**src/rtl/alu_mc.sv**
```systemverilog
// Multi-cycle ALU: single-cycle logic/arith ops, shift-add unsigned multiply and
// optional restoring unsigned divide (define ALU_MC_DIV_EN), with valid/ready on both sides.
module alu_mc #(
  parameter int WIDTH = 32
) (
  input  logic             clk,
  input  logic             reset,
  input  logic             in_valid,
  output logic             in_ready,
  input  logic [WIDTH-1:0] a,
  input  logic [WIDTH-1:0] b,
  input  logic [3:0]       op,
  output logic             out_valid,
  input  logic             out_ready,
  output logic [WIDTH-1:0] result,
  output logic             zero,
  output logic             sign,
  output logic             err
);
  localparam int CNT_W = $clog2(WIDTH) + 1;

  localparam logic [3:0] OP_ADD   = 4'd0;
  localparam logic [3:0] OP_SUB   = 4'd1;
  localparam logic [3:0] OP_AND   = 4'd2;
  localparam logic [3:0] OP_OR    = 4'd3;
  localparam logic [3:0] OP_XOR   = 4'd4;
  localparam logic [3:0] OP_NOR   = 4'd5;
  localparam logic [3:0] OP_SLT   = 4'd6;
  localparam logic [3:0] OP_SLTU  = 4'd7;
  localparam logic [3:0] OP_MULLO = 4'd8;
  localparam logic [3:0] OP_MULHI = 4'd9;
  localparam logic [3:0] OP_DIVU  = 4'd10;
  localparam logic [3:0] OP_REMU  = 4'd11;

  typedef enum logic [1:0] {IDLE, BUSY, DONE} state_t;

  state_t             state;
  logic [CNT_W-1:0]   cnt;
  logic [2*WIDTH-1:0] acc;
  logic [2*WIDTH-1:0] acc_nxt;
  logic [WIDTH-1:0]   opnd;
  logic [1:0]         iter_sel;
  logic               iter_err;

  logic [WIDTH-1:0]   sc_res;
  logic               sc_err;
  logic               is_div;
  logic               is_iter;
  logic [WIDTH:0]     mul_sum;
  logic [WIDTH-1:0]   fin_res;

  assign in_ready  = (state == IDLE);
  assign out_valid = (state == DONE);

`ifdef ALU_MC_DIV_EN
  assign is_div = (op == OP_DIVU) || (op == OP_REMU);
`else
  assign is_div = 1'b0;
`endif
  assign is_iter = (op == OP_MULLO) || (op == OP_MULHI) || is_div;

  always_comb begin : single_cycle
    // NOTE: defaults first so no path through the case leaves a latch behind.
    sc_res = '0;
    sc_err = 1'b0;
    case (op)
      OP_ADD:  sc_res = a + b;
      OP_SUB:  sc_res = a + ~b + WIDTH'(1);
      OP_AND:  sc_res = a & b;
      OP_OR:   sc_res = a | b;
      OP_XOR:  sc_res = a ^ b;
      OP_NOR:  sc_res = ~(a | b);
      OP_SLT:  sc_res = WIDTH'($signed(a) < $signed(b));
      OP_SLTU: sc_res = WIDTH'(a < b);
      OP_MULLO, OP_MULHI: begin
      end
`ifdef ALU_MC_DIV_EN
      OP_DIVU, OP_REMU: begin
      end
`endif
      default: sc_err = 1'b1;
    endcase
  end

`ifdef ALU_MC_DIV_EN
  logic [WIDTH:0] div_sh;
  logic [WIDTH:0] div_diff;
`endif

  // acc holds {partial product, multiplier} for mul, {remainder, quotient} for div.
  always_comb begin : iter_step
    mul_sum = {1'b0, acc[2*WIDTH-1:WIDTH]} + {1'b0, opnd};
    acc_nxt = acc[0] ? {mul_sum, acc[WIDTH-1:1]} : {1'b0, acc[2*WIDTH-1:1]};
`ifdef ALU_MC_DIV_EN
    div_sh   = acc[2*WIDTH-1:WIDTH-1];
    div_diff = div_sh - {1'b0, opnd};
    if (iter_sel[1]) begin
      // Explicit compare: with a zero divisor div_sh may exceed WIDTH bits.
      if (div_sh >= {1'b0, opnd}) acc_nxt = {div_diff[WIDTH-1:0], acc[WIDTH-2:0], 1'b1};
      else                        acc_nxt = {div_sh[WIDTH-1:0], acc[WIDTH-2:0], 1'b0};
    end
`endif
    fin_res = iter_sel[0] ? acc_nxt[2*WIDTH-1:WIDTH] : acc_nxt[WIDTH-1:0];
  end

  always_ff @(posedge clk) begin
    // NOTE: non-blocking everywhere here; every register, datapath included, is reset.
    if (reset) begin
      state    <= IDLE;
      cnt      <= '0;
      acc      <= '0;
      opnd     <= '0;
      iter_sel <= '0;
      iter_err <= 1'b0;
      result   <= '0;
      zero     <= 1'b1;
      sign     <= 1'b0;
      err      <= 1'b0;
    end else begin
      case (state)
        IDLE: begin
          if (in_valid) begin
            if (is_iter) begin
              state    <= BUSY;
              cnt      <= '0;
              iter_sel <= op[1:0];
              acc      <= {{WIDTH{1'b0}}, (is_div ? a : b)};
              opnd     <= is_div ? b : a;
              iter_err <= is_div && (b == '0);
            end else begin
              state  <= DONE;
              result <= sc_res;
              zero   <= (sc_res == '0);
              sign   <= sc_res[WIDTH-1];
              err    <= sc_err;
            end
          end
        end
        BUSY: begin
          acc <= acc_nxt;
          cnt <= cnt + CNT_W'(1);
          if (cnt == CNT_W'(WIDTH - 1)) begin
            state  <= DONE;
            result <= fin_res;
            zero   <= (fin_res == '0);
            sign   <= fin_res[WIDTH-1];
            err    <= iter_err;
          end
        end
        DONE: begin
          if (out_ready) state <= IDLE;
        end
        default: state <= IDLE;
      endcase
    end
  end
endmodule

```
**config.mk**
```make
export PLATFORM = ihp-sg13g2
export DESIGN_NAME = alu_mc
export DESIGN_NICKNAME = d
export VERILOG_FILES = /design/src/rtl/alu_mc.sv
export SDC_FILE = /design/constraint.sdc
export NUM_CORES = 1
export LEC_CHECK = 0
export BUFFER_PORTS_ARGS = -buffer_cell sg13g2_buf_2
export CORE_ASPECT_RATIO = 0.6
export CORE_MARGIN = 30
export CORE_UTILIZATION = 45
export DETAILED_ROUTE_END_ITERATION = 8
export GPL_TIMING_DRIVEN = 0
export MAX_ROUTING_LAYER = Metal4
export SLEW_MARGIN = 10
export SYNTH_ARGS = -nofsm -noshare
export SYNTH_HDL_FRONTEND = slang
export SYNTH_SLANG_ARGS = --single-unit
```
**constraint.sdc**
```tcl
create_clock -name clk -period 2.7 [get_ports clk]
set_input_delay 0.135 -clock clk [delete_from_list [all_inputs] [get_ports clk]]
set_output_delay 0.135 -clock clk [all_outputs]
set_load 0.01 [all_outputs]
```
==> impl_metrics.env, run 1 <==
export IMPL_synth_top_flop_cell="dfrbpq_1"
export IMPL_first_iter_violations=1688
export IMPL_areaGrowthSynthToFinish_pct=22.6
export IMPL_drv_fanout=1
export IMPL_crit_buf_inv=8
export IMPL_vias_per_cell=6.60
export IMPL_first_global_vias=18504
export IMPL_core_rowCount=50
export IMPL_cts_tree="built"
export IMPL_finClkSkew_ns=0.00965
export IMPL_root_buffer="buf_16"
export IMPL_crit_slowest_cell="nor4_2"
export IMPL_drive_above_1_share=0.102
export IMPL_timing_final_crit_share=1.11
export IMPL_antenna_found_initial=0
export IMPL_clock_sinks=139
export IMPL_failed_checks="fanout limit, setup timing"
export IMPL_postRouteAntennaNets=0
export IMPL_clock_path_buffers=3
export IMPL_drv_slew=0
export IMPL_worst_path_max_fanout=5
export IMPL_max_freq_mhz=334
export IMPL_die_h_microns=252
export IMPL_critical_path_required_ns=2.86
export IMPL_finalWirelength_mm=96.8
export IMPL_fp_dieArea_sq_mm=0.0960
export IMPL_cp_end_kind="flop"
export IMPL_hold_class="in -> reg"
export IMPL_cts_buffers=49
export IMPL_cellPowerDensity_mw_per_mm2=228
export IMPL_grt_pass1_wl_mm=140
export IMPL_fin_crit_ns=3.00
export IMPL_num_antenna_cells=0
export IMPL_htreeDepth=5
export IMPL_port_buffers=43
export IMPL_gp_congestion=0.715
export IMPL_netlist_instances=2414
export IMPL_placed_area_sq_mm=0.0301
export IMPL_die_width_microns=381
export IMPL_clkTransAtPathRegs_ns=0.02
export IMPL_status="finished, violations left"
export IMPL_hold_violations=0
export IMPL_synth_warnings=1
export IMPL_coreArea_sq_mm=0.0605
export IMPL_initial_core_util=0.458
export IMPL_ys_seq_elements=139
export IMPL_syn_area_sq_mm=0.0277
export IMPL_rsz0062_at_grt="true"
export IMPL_worstMarginPinSlew_ns=0.562
export IMPL_holdWs_ns=0.0317
export IMPL_vias=19399
export IMPL_detail_route_wl_per_cell_microns=32.9
export IMPL_nets=3002
export IMPL_io_pins=109
export IMPL_relSlewSlack=0.776
export IMPL_grtUsageTotal=0.174
export IMPL_ir_worst_vdd_mv=5.49
export IMPL_nWellTaps=0
export IMPL_cp_start_kind="flop"
export IMPL_p_leak_nw=1820
export IMPL_drc_errors=0
export IMPL_grt_max_degree=17
export IMPL_dp_hpwl_mm=77.8
export IMPL_critical_path_top_delay_family="simple AND/OR/NAND/NOR gates"
export IMPL_finalSetupViolations=15
export IMPL_yosysSeqAreaShare=0.245
export IMPL_drv_cap=0
export IMPL_synth_cell_types=39
export IMPL_first_pass_iters=5
export IMPL_grt_overflow_total=0
export IMPL_critPathKind="reg -> reg"
export IMPL_cp_common_cell="buf_2"
export IMPL_stdcell_area_sq_mm=0.0340
export IMPL_slowest_delay_ns=0.23
export IMPL_crit_path_cell_trace="and2_1 > a221oi_1 > buf_2 > o21ai_1 > buf_2 > a21o_1 > a22oi_1 > buf_4 > o21ai_1 > buf_2 > nand4_1 > buf_2 > buf_1 > a21oi_2 > buf_2 > a21o_1 > or3_1 > nand4_1 > buf_4 > nor4_2 > nand4_1 > nor4_2 > nor2b_1 > o21ai_1"
export IMPL_setup_slack_ns=-0.298
export IMPL_arrival_ns=3.16
export IMPL_postSynthAreaPerCell_sq_um=11.5
export IMPL_insertion_delay_ns=0.30
## per-layer routing
layer | global-route usage | wire length (microns) | vias up
Metal3 | 0.233 | 48200 | 1227
Metal4 | 0.00681 | 7660 | 0
Metal2 | 0.268 | 40900 | 8984
Metal5 | - | 0 | -
Metal1 | - | - | 9188
## placed cells by master, fill, tap and decap left out, types with 4 or more instances in the layout
cell	count
nor2b_1	38
buf_1	481
and3_1	27
xor2_1	22
and2_1	52
a22oi_1	63
buf_8	12
nor2_2	13
nand3_1	89
buf_16	51
nor2_1	275
nand4_1	31
nand2_2	10
nor4_1	22
dfrbpq_2	10
mux2_2	4
tiehi	139
nand2b_1	59
nor4_2	17
nor3_2	11
o21ai_1	193
a221oi_1	46
dfrbpq_1	129
inv_1	83
nand2_1	346
nor3_1	55
xnor2_1	51
nand3b_1	20
or4_1	6
buf_4	25
a21oi_2	17
or3_1	23
a21oi_1	248
mux2_1	23
and4_1	12
or2_1	46
buf_2	118
a21o_1	59
## flip-flops by register name, indices dropped and copies added, names as in the netlist
name,flops
acc,64
opnd,32
result,31
cnt,6
state,2
err,1
iter_sel,1
sign,1
zero,1
## cell type report
cell class	count	area, sq um
Buffer	291	2480
Sequential cell	139	6830
Tie cell	139	1010
Multi-Input combinational cell	1889	18200
Fill cell	3598	26500
Inverter	73	399
Timing Repair Buffer	348	2830
Clock buffer	49	2220
Clock inverter	11	59.9
## metrics by stage
stage / utilization / total power (W) / TNS, ns / instances / setup WS (ns)
after floorplan: - / 0.00362 / 0 / 2552 / 0.191
after global placement: 0.481 / 0.00393 / -2.56 / 2595 / -0.522
after detailed placement: 0.498 / 0.00400 / -8.86 / 2732 / -0.876
after CTS: 0.553 / 0.00765 / -0.776 / 2896 / -0.185
after global routing: 0.562 / 0.00792 / -4.77 / 2939 / -0.454
final: 0.562 / 0.00774 / -2.09 / 2939 / -0.298
## cell usage after synthesis, types with 6 or more instances
master	number	area, sq um
a21o_1	59	749
a21oi_1	257	2330
a21oi_2	8	116
a221oi_1	46	668
a22oi_1	63	683
and2_1	54	490
and3_1	29	368
and4_1	15	218
buf_1	236	1710
buf_2	49	445
buf_4	20	290
dfrbpq_1	139	6810
inv_1	72	392
mux2_1	27	490
nand2_1	354	2570
nand2b_1	60	544
nand3_1	89	807
nand3b_1	20	254
nand4_1	31	337
nor2_1	283	2050
nor2b_1	39	354
nor3_1	63	572
nor4_1	32	348
nor4_2	7	152
o21ai_1	193	1750
or2_1	46	417
or3_1	23	292
or4_1	6	87.1
xnor2_1	51	740
xor2_1	22	319
## worst min-delay path, cell delays in order
cell     delay, ns
buf_16        0.06
nand2_1       0.04
a21oi_1       0.05
## timing repair
item                                    4_1_cts  5_1_grt
endpoints found under the hold margin         1        0
hold buffers                                  1        0
endpoints found under the setup margin       17       26
setup buffers                               115       68
pin swaps                                    55       66
resized for setup                            59       57
## worst paths after layout
check	from	cells after the start	to	slack, ns
max	opnd[0]$_SDFFE_PP0P_	24	zero$_SDFFE_PP1P_	-0.30
min	a[1]	3	opnd[1]$_SDFFE_PP0P_	0.03
max reg2reg	opnd[0]$_SDFFE_PP0P_	24	zero$_SDFFE_PP1P_	-0.30
min reg2reg	result[16]$_SDFFE_PP0P_	2	result[16]$_SDFFE_PP0P_	0.29
## where the power goes
part,internal (W),total [W],switching (W)
Combinational,0.000411,0.00120,0.000787
Sequential,0.00286,0.00289,0.0000252
Clock,0.00264,0.00365,0.00101
## logic make-up after synthesis
family	Yosys count	synth area share
AOI/OAI and AO/OA	627	0.228
xor gates and xnor gates	73	0.0382
buffers and inverters	385	0.110
DFF	139	0.245
muxes	27	0.0177
other	1	0.000262
and+or+nand+nor	1162	0.361
(Power assumes the default switching activity.)
==> inputs of run 2 (changes only) <==
Settings changed: SETUP_SLACK_MARGIN set to 0.15.
==> run 2 against run 1 <==
Against the previous run:
- the run still ends with fanout limit, setup timing unresolved
- combinational power about the same
- cell count down 0.48%
- register-to-register slack got worse by 0.09 ns
- flip-flop and latch count stayed put
- fmax shrank 2.9%
- wire length decreased by 0.65%
- sequential power about the same
- via count barely moved
- die area is the same
- count of clock-buffer cells in the layout unchanged
- first-iteration DRC count decreased by 4.3%
- critical path depth is 5 higher
==> impl_metrics.env, run 2 (same netlist as run 1, synthesis figures left out) <==
export IMPL_regMostFlops="acc"
export IMPL_hold_class="in -> reg"
export IMPL_crit_slowest_cell="nor4_2"
export IMPL_finalWirelength_mm=96.1
export IMPL_cts_tree="built"
export IMPL_grtUsagemetal2=0.266
export IMPL_core_rowCount=50
export IMPL_r2r_start="opnd[6]$_SDFFE_PP0P_"
export IMPL_clock_path_buffers=3
export IMPL_num_antenna_cells=0
export IMPL_worst_path_max_fanout=6
export IMPL_drv_fanout=1
export IMPL_cts_buffers=49
export IMPL_relSlewSlack=0.774
export IMPL_detail_route_wl_per_cell_microns=32.9
export IMPL_stdcell_area_sq_mm=0.0340
export IMPL_slowest_delay_ns=0.22
export IMPL_busiest_layer="Metal2"
export IMPL_design_power_total_w=0.00774
export IMPL_p_sw_w=0.00182
export IMPL_rrSetupSlack_ns=-0.39
export IMPL_hold_violations=0
export IMPL_dp_hpwl_mm=77.8
export IMPL_clkPwrFrac=0.473
export IMPL_layout_commonest_cell="buf_1"
export IMPL_drv_slew=0
export IMPL_clock_sinks=139
export IMPL_vias=19385
export IMPL_seqPwrFrac=0.373
export IMPL_die_h_microns=252
export IMPL_io_pins=109
export IMPL_critical_path_required_ns=2.87
export IMPL_status="finished, violations left"
export IMPL_die_width_microns=381
export IMPL_coreArea_sq_mm=0.0605
export IMPL_hp_start="a[1]"
export IMPL_p_leak_nw=1820
export IMPL_areaGrowthSynthToFinish_pct=22.4
export IMPL_postRouteAntennaNets=0
export IMPL_worstMarginPinSlew_ns=0.566
export IMPL_setup_slack_ns=-0.387
export IMPL_grtUsagemetal3=0.233
export IMPL_placed_area_sq_mm=0.0301
export IMPL_nets=2988
export IMPL_initial_core_util=0.458
export IMPL_cp_end_kind="flop"
export IMPL_final_cell_mix="buf_1 (451), nand2_1 (348), nor2_1 (276)"
export IMPL_critPathKind="reg -> reg"
export IMPL_hold_end="opnd[1]$_SDFFE_PP0P_"
export IMPL_finClkSkew_ns=0.0129
export IMPL_fin_crit_ns=3.09
export IMPL_use_metal4=0.00568
export IMPL_clkTransAtPathRegs_ns=0.02
export IMPL_min_path_cells=3
export IMPL_largest_reg_flops=64
export IMPL_grt_pass1_wl_mm=139
export IMPL_finalSetupViolations=17
export IMPL_timing_final_crit_share=1.14
export IMPL_stdcell_count=2925
export IMPL_grt_overflow_total=0
export IMPL_failed_checks="fanout limit, setup timing"
export IMPL_worstReg2RegEnd="acc[52]$_SDFFE_PP0P_"
export IMPL_drive_above_1_share=0.105
export IMPL_first_pass_iters=5
export IMPL_ir_worst_vdd_mv=7.13
export IMPL_root_buffer="buf_16"
export IMPL_dp_cells=2732
export IMPL_cp_common_cell="buf_1"
export IMPL_cp_start_kind="flop"
export IMPL_drv_cap=0
export IMPL_arrival_ns=3.25
export IMPL_first_iter_violations=1615
export IMPL_htreeDepth=5
export IMPL_grtUsageTotal=0.173
export IMPL_gp_congestion=0.715
export IMPL_reg_top3="acc: 64 flops, opnd: 32 flops, result: 31 flops"
export IMPL_holdWs_ns=0.0322
export IMPL_first_global_vias=18367
export IMPL_drc_errors=0
export IMPL_reg2reg_depth=29
export IMPL_max_freq_mhz=324
export IMPL_fp_dieArea_sq_mm=0.0960
export IMPL_rsz0062_at_grt="true"
export IMPL_vias_per_cell=6.63
export IMPL_insertion_delay_ns=0.30
export IMPL_combPwrFrac=0.154
export IMPL_intPower_w=0.00591
export IMPL_port_buffers=43
export IMPL_antenna_found_initial=0
export IMPL_cellPowerDensity_mw_per_mm2=228
export IMPL_nWellTaps=0
export IMPL_swShare=0.236
export IMPL_grt_max_degree=17
run 2: cell types whose count changed in the layout (fill, tap and decap cells not counted), sizes merged:
cell and delta:
buf -14
run 2: power by group through the flow:
stage               Combinational [W]  Sequential (W)  Clock, W
floorplan                    0.000720         0.00290         0
global placement              0.00102         0.00290         0
detailed placement            0.00109         0.00291         0
CTS                           0.00112         0.00289   0.00364
global route                  0.00127         0.00289   0.00376
finish                        0.00119         0.00289   0.00366
run 2: per-layer routing:
| metal | part of all wire | wire, microns |
|---|---|---|
| Metal5 | 0 | 0 |
| Metal4 | 0.079 | 7580 |
| Metal3 | 0.50 | 48200 |
| Metal2 | 0.42 | 40300 |
run 2: metrics by stage:
step	setup TNS [ns]	setup WS [ns]	util
final	-2.44	-0.387	0.561
after global routing	-6.34	-0.592	0.561
after CTS	-1.05	-0.267	0.550
after detailed placement	-8.86	-0.876	0.498
after global placement	-2.56	-0.522	0.481
after floorplan	0	0.191	-
run 2: repair_timing:
item | in CTS | in global routing
gates resized for setup | 53 | 59
setup buffers | 76 | 56
endpoints found under the hold margin | 1 | 0
hold buffers | 1 | 0
setup endpoints to repair | 25 | 42
pin swaps | 62 | 65
run 2: how the worst max path moves through the flow:
stage / startpoint / endpoint / cells past startpoint
floorplan: a[2] / zero$_SDFFE_PP1P_ / 21
global placement: opnd[0]$_SDFFE_PP0P_ / zero$_SDFFE_PP1P_ / 20
detailed placement: op[0] / result[29]$_SDFFE_PP0P_ / 21
CTS: acc[33]$_SDFFE_PP0P_ / zero$_SDFFE_PP1P_ / 22
global route: acc[46]$_SDFFE_PP0P_ / acc[52]$_SDFFE_PP0P_ / 28
finish: opnd[6]$_SDFFE_PP0P_ / acc[52]$_SDFFE_PP0P_ / 29
run 2: layout make-up:
cell class / count / area [sq um]
sequential: 139 / 6820
inverter: 73 / 399
tie: 139 / 1010
timing repair buffer: 313 / 2550
buffer: 312 / 2730
multi-input combinational: 1889 / 18200
clock inverter: 11 / 59.9
fill: 3597 / 26500
clock buffer: 49 / 2220
run 2: critical path: cells and delay by family (launching register included):
kind                      cells  cell delay [ns]
xor gates and xnor gates      1             0.11
and+or+nand+nor               7             0.88
AOI/OAI and AO/OA             4             0.33
buffers and inverters        17             1.43
DFF                           1             0.18
==> inputs of run 3 (changes only) <==
Settings changed: ABC_AREA set to 1.
==> run 3 against run 2 <==
Against the previous run:
- the flow still finishes with violations (fanout limit, setup timing)
- cell count shrank 12%
- sequential share of layout area up 2.7 points
- register-to-register slack worse by 0.51 ns
- clock skew shrank 0.0026 ns
- cell area decreased by 12%
- hold slack gained 0.0072 ns
- die area down 13%
- worst setup slack worse by 0.51 ns
- utilization is 2.8 points higher
- flip-flop and latch count stayed put
- combinational power down 13%
- wire length shrank 24%
- critical endpoint is now zero$_SDFFE_PP1P_
- largest cell class unchanged
- highest routed layer unchanged
==> impl_metrics.env, run 3 <==
export IMPL_combPwrFrac=0.136
export IMPL_syn_area_sq_mm=0.0231
export IMPL_critPathKind="reg -> reg"
export IMPL_dp_hpwl_mm=57.6
export IMPL_intPower_w=0.00591
export IMPL_timing_final_crit_share=1.33
export IMPL_crit_slowest_cell="dfrbpq_2"
export IMPL_crit_buf_inv=13
export IMPL_num_antenna_cells=0
export IMPL_synth_top_flop_cell="dfrbpq_1"
export IMPL_grt_max_degree=17
export IMPL_postSynthAreaPerCell_sq_um=11.6
export IMPL_core_rowCount=46
export IMPL_yosysSeqAreaShare=0.294
export IMPL_coreArea_sq_mm=0.0508
export IMPL_synth_compound_area_frac=0.219
export IMPL_netlist_instances=1988
export IMPL_io_pins=109
export IMPL_fin_crit_ns=3.60
export IMPL_worstMarginPinSlew_ns=0.489
export IMPL_port_buffers=77
export IMPL_holdWs_ns=0.0394
export IMPL_seqPwrFrac=0.387
export IMPL_first_global_vias=14971
export IMPL_finalSetupViolations=32
export IMPL_htreeDepth=5
export IMPL_synth_most_common_cell="nand2_1"
export IMPL_swShare=0.219
export IMPL_cp_start_kind="flop"
export IMPL_final_cell_mix="buf_1 (394), nand2_1 (329), a21oi_1 (275)"
export IMPL_setup_slack_ns=-0.899
export IMPL_initial_core_util=0.455
export IMPL_nWellTaps=0
export IMPL_synth_area_leaders="dfrbpq_1 (29%), a21oi_1 (13%), nand2_1 (11%), o21ai_1 (5.9%), inv_1 (5.6%)"
export IMPL_clock_sinks=139
export IMPL_synth_xor_area_frac=0.0107
export IMPL_postRouteAntennaNets=0
export IMPL_ys_seq_elements=139
export IMPL_synth_warnings=1
export IMPL_vias_per_cell=5.88
export IMPL_synth_cell_types=34
export IMPL_synth_commonest_cells="nand2_1 (356), a21oi_1 (319), inv_1 (237)"
export IMPL_max_freq_mhz=278
export IMPL_status="finished, violations left"
export IMPL_nets=2646
export IMPL_cts_tree="built"
export IMPL_antenna_found_initial=0
export IMPL_synth_comb_area_leader="simple AND/OR/NAND/NOR gates"
export IMPL_cts_buffers=49
export IMPL_synth_top_cell_by_area="dfrbpq_1"
export IMPL_regMostFlops="acc"
export IMPL_first_iter_violations=960
export IMPL_detail_route_wl_per_cell_microns=28.2
export IMPL_hp_start="reset"
export IMPL_drv_slew=0
export IMPL_synth_top_cell_area_share=0.294
export IMPL_failed_checks="fanout limit, setup timing"
export IMPL_grt_overflow_total=0
export IMPL_finClkSkew_ns=0.0103
export IMPL_hold_class="in -> reg"
export IMPL_grt_pass1_wl_mm=106
export IMPL_place_ws_ns=-0.893
export IMPL_drive_above_1_share=0.167
export IMPL_arrival_ns=3.77
export IMPL_critical_path_top_delay_family="simple AND/OR/NAND/NOR gates"
export IMPL_clkPwrFrac=0.476
export IMPL_largest_reg_flops=64
export IMPL_hold_end="result[20]$_SDFFE_PP0P_"
export IMPL_worst_path_max_fanout=2
export IMPL_insertion_delay_ns=0.29
export IMPL_layout_commonest_cell="buf_1"
export IMPL_hold_violations=0
export IMPL_reg2reg_depth=35
export IMPL_drv_cap=0
export IMPL_cp_common_cell="buf_1"
export IMPL_cp_end_kind="flop"
export IMPL_finalWirelength_mm=72.8
export IMPL_min_path_cells=3
export IMPL_die_h_microns=236
export IMPL_slowest_delay_ns=0.18
export IMPL_die_width_microns=353
export IMPL_drc_errors=0
export IMPL_clkTransAtPathRegs_ns=0.02
export IMPL_p_sw_w=0.00166
export IMPL_holdBufCountCts=0
export IMPL_relSlewSlack=0.805
export IMPL_gp_congestion=0.643
export IMPL_first_pass_iters=5
export IMPL_ir_worst_vdd_mv=12.2
export IMPL_worstReg2RegEnd="zero$_SDFFE_PP1P_"
export IMPL_clock_path_buffers=3
export IMPL_synth_simple_area_share=0.336
export IMPL_areaGrowthSynthToFinish_pct=29.6
export IMPL_rrSetupSlack_ns=-0.90
export IMPL_grtUsageTotal=0.155
export IMPL_cellPowerDensity_mw_per_mm2=253
export IMPL_reg_top3="acc: 64 flops, opnd: 32 flops, result: 31 flops"
export IMPL_rsz0062_at_grt="true"
export IMPL_critical_path_required_ns=2.87
export IMPL_r2r_start="acc[32]$_SDFFE_PP0P_"
export IMPL_muxShareOfSynthArea=0
export IMPL_drv_fanout=1
export IMPL_cp_depth=35
export IMPL_p_leak_nw=1490
export IMPL_root_buffer="buf_16"
export IMPL_fp_dieArea_sq_mm=0.0831
export IMPL_vias=15191
-- run 3: stage by stage --
step	cells	total power, W	area [sq um]	utilization	setup TNS (ns)
final	2584	0.00757	30000	0.590	-15.82
after global placement	2203	0.00384	24900	0.490	-9.52
after floorplan	2126	0.00357	24200	-	-0.786
after CTS	2549	0.00752	29600	0.582	-11.16
after detailed placement	2292	0.00389	25500	0.502	-11.21
after global routing	2584	0.00777	30000	0.590	-24.35
-- run 3: logic make-up after synthesis --
kind of cell | count (synthesis)
other | 1
AND/OR/NAND/NOR | 924
XOR/XNOR | 17
flip-flops | 139
AO/OA/AOI/OAI | 531
buffers and inverters | 376
-- run 3: what timing repair did --
item	4_1_cts	5_1_grt
setup endpoints to repair	31	42
resized for setup	67	29
setup buffers	196	35
pin swaps	38	42
-- run 3: worst max-delay path by stage --
stage	end	slack (ns)	from
final	zero$_SDFFE_PP1P_	-0.90	acc[32]$_SDFFE_PP0P_
after global routing	result[27]$_SDFFE_PP0P_	-1.14	acc[32]$_SDFFE_PP0P_
after CTS	sign$_SDFFE_PP0P_	-0.72	acc[32]$_SDFFE_PP0P_
after detailed placement	result[0]$_SDFFE_PP0P_	-0.89	b[0]
after global placement	zero$_SDFFE_PP1P_	-0.84	a[0]
after floorplan	zero$_SDFFE_PP1P_	-0.23	a[1]
-- run 3: power groups by stage --
stage | logic, W | registers, W | clock network (W)
detailed placement | 0.000939 | 0.00295 | 0
floorplan | 0.000618 | 0.00295 | 0
CTS | 0.000989 | 0.00293 | 0.00360
finish | 0.00103 | 0.00293 | 0.00361
global route | 0.00112 | 0.00294 | 0.00371
global placement | 0.000892 | 0.00295 | 0
-- run 3: routing by layer --
layer | vias to the layer above | wire length, microns | global-route usage
Metal1 | 7596 | - | -
Metal2 | 6961 | 32900 | 0.245
Metal3 | 634 | 36300 | 0.207
Metal4 | 0 | 3660 | 0.00108
Metal5 | - | 0 | -
-- run 3: final cells by class --
class / count / area [sq um]
fillers: 2876 / 20900
multi-input cells: 1472 / 13500
flip-flops and latches: 139 / 6810
repair buffers: 397 / 3090
clock buffers: 50 / 2230
plain buffers: 126 / 1850
inverters: 250 / 1430
tie cells: 139 / 1010
clock inverters: 11 / 59.9
-- run 3: worst reg2reg max path: cells and delay by family, from the launching register on --
family	cells	stage delay [ns]
DFF	1	0.18
AOI/OAI and AO/OA	2	0.30
and+or+nand+nor	20	2.08
buffers and inverters	13	0.93
